### src/rtl/fc_bias_add_pkg.sv
// Shared constants and types for the FC bias-add stage.
package fc_bias_add_pkg;

  localparam int DDR_AXIS_DATA_WIDTH = 64;
  localparam int DEF_LANES           = DDR_AXIS_DATA_WIDTH / 8;
  localparam int LANE_W              = 32;

  localparam logic signed [LANE_W-1:0] SAT_MAX = 32'sh7FFF_FFFF;
  localparam logic signed [LANE_W-1:0] SAT_MIN = 32'sh8000_0000;

  typedef enum logic [1:0] {
    IDLE      = 2'd0,
    WAIT_BIAS = 2'd1,
    RUN       = 2'd2
  } fc_state_e;

endpackage

### src/rtl/fc_bias_add_if.sv
// Accumulator-in / biased-result-out stream pair.
interface fc_bias_add_if
  import fc_bias_add_pkg::*;
#(
  parameter int LANES = DEF_LANES
) ();

  logic                             acc_vld;
  logic                             acc_rdy;
  logic [LANES-1:0][LANE_W-1:0]     acc_data;
  logic                             out_vld;
  logic                             out_rdy;
  logic [LANES-1:0][LANE_W-1:0]     out_data;
  logic                             out_last;

  // Environment side: produces accumulators, consumes results.
  modport master (
    output acc_vld, acc_data, out_rdy,
    input  acc_rdy, out_vld, out_data, out_last
  );

  // Bias-add block side.
  modport slave (
    input  acc_vld, acc_data, out_rdy,
    output acc_rdy, out_vld, out_data, out_last
  );

endinterface

### src/rtl/fc_sat_add.sv
// One-lane signed 32+32 adder clipped to the 32-bit signed range.
module fc_sat_add
  import fc_bias_add_pkg::*;
(
  input  logic signed [LANE_W-1:0] a,
  input  logic signed [LANE_W-1:0] b,
  output logic signed [LANE_W-1:0] y
);

  logic [LANE_W:0] sum;

  assign sum = {a[LANE_W-1], a} + {b[LANE_W-1], b};
  // Overflow iff the two top bits of the 33-bit sum disagree; the true sign picks the rail.
  assign y = (sum[LANE_W] != sum[LANE_W-1]) ? (sum[LANE_W] ? SAT_MIN : SAT_MAX)
                                            : sum[LANE_W-1:0];

endmodule

### src/rtl/fc_bias_add.sv
// Adds a per-vector bias to the accumulator stream with saturation.
// The bias for vector k+1 is requested (read_next) as soon as vector k's
// bias is captured, so a steady accumulator stream only waits on the
// upstream bias latency, never on an extra round trip.
module fc_bias_add
  import fc_bias_add_pkg::*;
#(
  parameter int LANES    = DEF_LANES,
  parameter int BIAS_LAT = 12,
  parameter int CNT_W    = 16
) (
  input  logic                         clk,
  input  logic                         rst_n,
  input  logic                         start_pulse,
  input  logic [CNT_W-1:0]             n_vec,
  input  logic [LANES-1:0][LANE_W-1:0] bias,
  output logic                         read_next,
  fc_bias_add_if.slave                 io,
  output logic                         done
);

  localparam int LAT_W = (BIAS_LAT > 1) ? $clog2(BIAS_LAT) : 1;
  localparam logic [LAT_W-1:0] LAT_RELOAD = LAT_W'(BIAS_LAT - 1);

  fc_state_e                    state;
  logic [CNT_W-1:0]             remaining;
  logic [LAT_W-1:0]             lat_cnt;
  logic                         pf_pend;     // a bias fetch is in flight upstream
  logic [LANES-1:0][LANE_W-1:0] bias_q;
  logic                         bias_q_vld;
  logic [LANES-1:0][LANE_W-1:0] sum_w;
  logic                         acc_hs;
  logic                         out_hs;
  logic                         capture;

  assign io.acc_rdy = bias_q_vld && (!io.out_vld || io.out_rdy);
  assign acc_hs     = io.acc_vld && io.acc_rdy;
  assign out_hs     = io.out_vld && io.out_rdy;
  assign capture    = pf_pend && (lat_cnt == '0) && !bias_q_vld;

  for (genvar g = 0; g < LANES; g++) begin : g_lane
    fc_sat_add u_add (
      .a (io.acc_data[g]),
      .b (bias_q[g]),
      .y (sum_w[g])
    );
  end

  // Job control, bias prefetch and the registered output stage.
  always_ff @(posedge clk or negedge rst_n) begin
    if (!rst_n) begin
      state       <= IDLE;
      remaining   <= '0;
      lat_cnt     <= '0;
      pf_pend     <= 1'b0;
      bias_q      <= '0;
      bias_q_vld  <= 1'b0;
      read_next   <= 1'b0;
      io.out_vld  <= 1'b0;
      io.out_data <= '0;
      io.out_last <= 1'b0;
      done        <= 1'b0;
    end else begin
      read_next <= 1'b0;
      done      <= 1'b0;
      if (lat_cnt != '0) lat_cnt <= lat_cnt - LAT_W'(1);

      case (state)
        IDLE: begin
          if (start_pulse) begin
            if (n_vec != '0) begin
              remaining <= n_vec;
              lat_cnt   <= LAT_RELOAD;
              pf_pend   <= 1'b1;
              state     <= WAIT_BIAS;
            end else begin
              done <= 1'b1;
            end
          end
        end
        default: begin
          // bias_q is only empty after its vector was consumed, so remaining
          // here equals the number of bias vectors still to capture.
          if (capture) begin
            bias_q     <= bias;
            bias_q_vld <= 1'b1;
            state      <= RUN;
            if (remaining > CNT_W'(1)) begin
              read_next <= 1'b1;
              lat_cnt   <= LAT_RELOAD;
            end else begin
              pf_pend <= 1'b0;
            end
          end

          if (acc_hs) begin
            io.out_data <= sum_w;
            io.out_vld  <= 1'b1;
            io.out_last <= (remaining == CNT_W'(1));
            remaining   <= remaining - CNT_W'(1);
            bias_q_vld  <= 1'b0;
          end else if (out_hs) begin
            io.out_vld  <= 1'b0;
            io.out_last <= 1'b0;
            if (io.out_last) begin
              state <= IDLE;
              done  <= 1'b1;
            end
          end
        end
      endcase
    end
  end

endmodule
### src/flat_wrapper.sv
// flat-port wrapper written by rule: the top's interface ports become plain ports
module fc_bias_add_flat import fc_bias_add_pkg::*;
#(
  parameter int LANES    = DEF_LANES,
  parameter int BIAS_LAT = 12,
  parameter int CNT_W    = 16
)
  (clk, rst_n, start_pulse, n_vec, bias, read_next, done, io_acc_vld, io_acc_data, io_out_rdy, io_acc_rdy, io_out_vld, io_out_data, io_out_last);
  fc_bias_add_if #(.LANES(LANES)) io_i ();
  input  logic clk;
  input  logic rst_n;
  input  logic start_pulse;
  input  logic [CNT_W-1:0] n_vec;
  input  logic [LANES-1:0][LANE_W-1:0] bias;
  output logic read_next;
  output logic done;
  input wire logic [$bits(io_i.acc_vld)-1:0] io_acc_vld;
  input wire logic [$bits(io_i.acc_data)-1:0] io_acc_data;
  input wire logic [$bits(io_i.out_rdy)-1:0] io_out_rdy;
  output wire logic [$bits(io_i.acc_rdy)-1:0] io_acc_rdy;
  output wire logic [$bits(io_i.out_vld)-1:0] io_out_vld;
  output wire logic [$bits(io_i.out_data)-1:0] io_out_data;
  output wire logic [$bits(io_i.out_last)-1:0] io_out_last;
  assign io_i.acc_vld = io_acc_vld;
  assign io_i.acc_data = io_acc_data;
  assign io_i.out_rdy = io_out_rdy;
  assign io_acc_rdy = io_i.acc_rdy;
  assign io_out_vld = io_i.out_vld;
  assign io_out_data = io_i.out_data;
  assign io_out_last = io_i.out_last;
  fc_bias_add #(.LANES(LANES), .BIAS_LAT(BIAS_LAT), .CNT_W(CNT_W)) u_core (.clk(clk), .rst_n(rst_n), .start_pulse(start_pulse), .n_vec(n_vec), .bias(bias), .read_next(read_next), .io(io_i), .done(done));
endmodule
### config.mk
export PLATFORM = ihp-sg13g2
export DESIGN_NAME = fc_bias_add_flat
export DESIGN_NICKNAME = d
export VERILOG_FILES = /design/src/rtl/fc_bias_add_pkg.sv /design/src/rtl/fc_bias_add_if.sv /design/src/rtl/fc_sat_add.sv /design/src/rtl/fc_bias_add.sv /design/src/flat_wrapper.sv
export SDC_FILE = /design/constraint.sdc
export NUM_CORES = 2
export LEC_CHECK = 0
export ABC_AREA = 1
export BUFFER_PORTS_ARGS = -buffer_cell sg13g2_buf_2
export CORE_MARGIN = 25
export CORE_UTILIZATION = 45
export DETAILED_ROUTE_END_ITERATION = 7
export PLACE_DENSITY = 0.69
export SYNTH_ARGS = -nofsm -noshare
export SYNTH_HDL_FRONTEND = slang
export SYNTH_SLANG_ARGS = --single-unit
### constraint.sdc
create_clock -name clk -period 6.1 [get_ports clk]
set_input_delay 0.915 -clock clk [delete_from_list [all_inputs] [get_ports clk]]
set_output_delay 0.915 -clock clk [all_outputs]
set_load 0.01 [all_outputs]
==> results_dict.tcl <==
set metrics [dict create \
    grt_pass1_wl_um 219000 \
    synth_top_area_frac 0.443 \
    synthSimpleGateAreaFrac 0.275 \
    io_buffers 793 \
    violations "max-fanout violations" \
    seq_area_um2 26500 \
    ys_warn_count 1 \
    p_per_area_nw_per_um2 250 \
    crit_path_top_delay_cell "buf_1" \
    post-route-drc-count 0 \
    arrival_ns 4.26 \
    yosysMostFrequentCell "nand2_1" \
    cts_root_buf "buf_16" \
    highest_layer "Metal5" \
    drtIter0Drc 1694 \
    row_count 95 \
    wl_metal2_um 76200 \
    cap_violations 0 \
    fp.coreArea_um2 131000 \
    clk_latency_ns 0.34 \
    synth_common_cells "nand2_1 (767), nor2_1 (682), dfrbpq_1 (540), a21oi_1 (358), inv_1 (350)" \
    clock-sinks 540 \
    synth_xor_area_frac 0.0651 \
    synth_top_area_cell "dfrbpq_1" \
    crit_top_cell "nand2_2" \
    synth_comb_area_leader "simple AND/OR/NAND/NOR gates" \
    grtUsageTotal 0.111 \
    vdd_drop_max_mv 9.13 \
    ys_ff_latch 540 \
    fmax_mhz 247 \
    ys_top_cells_by_area "dfrbpq_1 (44%), nand2_1 (9.3%), nor2_1 (8.3%)" \
    cts_setup_buffers 0 \
    path_max_fanout 8 \
    maxSlewViolCount 0 \
    critPathKind "in2reg" \
    hold_violations 0 \
    max_stage_delay_ns 0.26 \
    wl_per_cell_um 29.7 \
    setup_viol 0 \
    ant_nets 0 \
    cts_hold_buf 0 \
    io_pins 794 \
    tightest_slew_ns 0.733 \
    synth_area_um2 59700 \
    synthFlopType "dfrbpq_1" \
    synth_nets 4647 \
    worst-path-buf-inv 4 \
    leakage_uw 4.18 \
    outcome "complete, but fails checks" \
    dpl.hpwl_um 129000 \
    wl_metal4_um 3660 \
    cp-end-kind "flop" \
    viasPerCell 5.69 \
    drive_above_1_share 0.227 \
    route.metal3.wl_um 71400 \
    place_congestion 0.632 \
    power_uw 17700 \
    synth-compound-area-share 0.0892 \
    antenna_found_initial 3 \
    post_cts_resized 0 \
    routed_wl_um 151000 \
    cp_top_family "simple AND/OR/NAND/NOR gates" \
    initial_core_util 0.457 \
    clockBufferDepth 3 \
    die_w_um 414 \
    skew_ns 0.0118 \
    synth_cells 4114 \
    post-route-min-period_ns 4.05 \
    period_share 0.663 \
    htree_levels 4 \
    post-route-util 0.543 \
    rsz0062_at_grt "no" \
    syn2layout_area_growth_pct 18.7 \
    clkSlewWorstSetupHoldPaths_ns 0.02 \
    drv_fanout 1 \
    ys_seq_area_frac 0.443 \
    die_h_um 414 \
    tns_ns 0 \
    first_global_vias 29700 \
    firstDrtPassIters 5 \
    relSlewSlack 0.708 \
    cts_buffers 85 \
    antenna_cells 0 \
    dieArea_um2 172000 \
    cts_tree "built" \
    gr-total-overflow 0 \
    synth_mux_area_frac 0.0546 \
    vias 29100 \
    holdCritPathClass "reg2reg" \
    multi_input_area_um2 28900 \
    synth.distinct_cells 36 \
    grt_start_max_net_pins 17 \
    critPathLaunchType "input pin" \
    syn-mean-instance-area_um2 14.5 \
    nFillCells 7444 \
    tapCellCount 0 \
    nNetsFinal 5625 \
    cp.required_ns 6.32 \
]
## worst paths after layout
check                                    startpoint                      end  slack (ns)  cells past startpoint
max in group asynchronous                     rst_n       u_core.bias_q[184]        3.59                      8
worst max-delay path               io_acc_data[129]  u_core.io.out_data[149]        2.05                     39
worst max register to register   u_core.bias_q[129]  u_core.io.out_data[149]        2.48                     38
worst min register to register  u_core.remaining[9]      u_core.remaining[9]        0.28                      2
worst min-delay path            u_core.remaining[9]      u_core.remaining[9]        0.28                      2
min in group asynchronous                     rst_n      u_core.remaining[7]        0.83                      1
## kinds of logic (layout without fill, tap and decap cells)
kind of cell | after synthesis | after routing
xor+xnor | 268 | 268
flops | 540 | 540
buf+inv | 531 | 1520
mux | 179 | 179
compound gates | 547 | 547
simple gates | 2049 | 2049
## cell type report
class	instances	area share
multi-input cells	3043	0.407
inverters	358	0.0278
clock inverters	1	0.000154
repair buffers	1064	0.129
flip-flops and latches	540	0.373
clock buffers	97	0.0621
## tightest hold or removal path, cell delays in order (launching register included)
cell      delay (ns)
dfrbpq_1        0.17
a21oi_1         0.04
a21oi_1         0.03
## through the flow
stage                     area [um^2]  hold slack, ns  std cells  worst slack [ns]
final                           70900           0.285       5103              2.05
after global routing            70900           0.303       5103              1.77
after CTS                       70900           0.287       5103              2.11
after detailed placement        66500           0.280       5005              1.71
after global placement          66500           0.276       5005              1.75
after floorplan                 59700           0.262       4114              2.75
## power by group
part           internal (uW)  switching, uW  total, uW
registers               7120            842       7960
clock network           2310           1140       3450
logic                   2790           3550       6330
total                  12200           5530      17700
## flip-flops by register name, summed over array words and instances, names as in the netlist
signal / cells
u_core.lat_cnt: 4
u_core.state: 2
u_core.bias_q: 256
u_core.io.out_data: 256
u_core.remaining: 16
u_core.done: 1
u_core.io.out_vld: 1
u_core.pf_pend: 1
u_core.io.out_last: 1
u_core.bias_q_vld: 1
u_core.read_next: 1
## per-layer routing
metal / up-vias / GRT usage
Metal2: 13200 / 0.260
Metal3: 478 / 0.191
Metal1: 15400 / -
Metal4: 6 / 0.000902
Metal5: - / 0
## cell usage in the layout, fill, tap and decap left out, types with 10 or more instances in the layout
cell type  synthesis  final
buf_16             1     97
nor2_2            61     61
or2_1             34     34
nand2_1          767    767
mux2_1           172    172
nor2b_1           65     65
a21o_1            10     10
xor2_1           124    124
buf_1             85    270
nand3_1          137    137
nand2_2          127    127
dfrbpq_1         540    540
buf_2              4    793
xnor2_1          144    144
a21oi_2           49     49
inv_1            350    350
o21ai_1           96     96
a22oi_1           33     33
nand2b_1         110    110
nor2_1           682    682
nor3_1            15     15
a21oi_1          358    358
and2_1            13     13
Note: power is estimated with default switching activity, not from simulation.
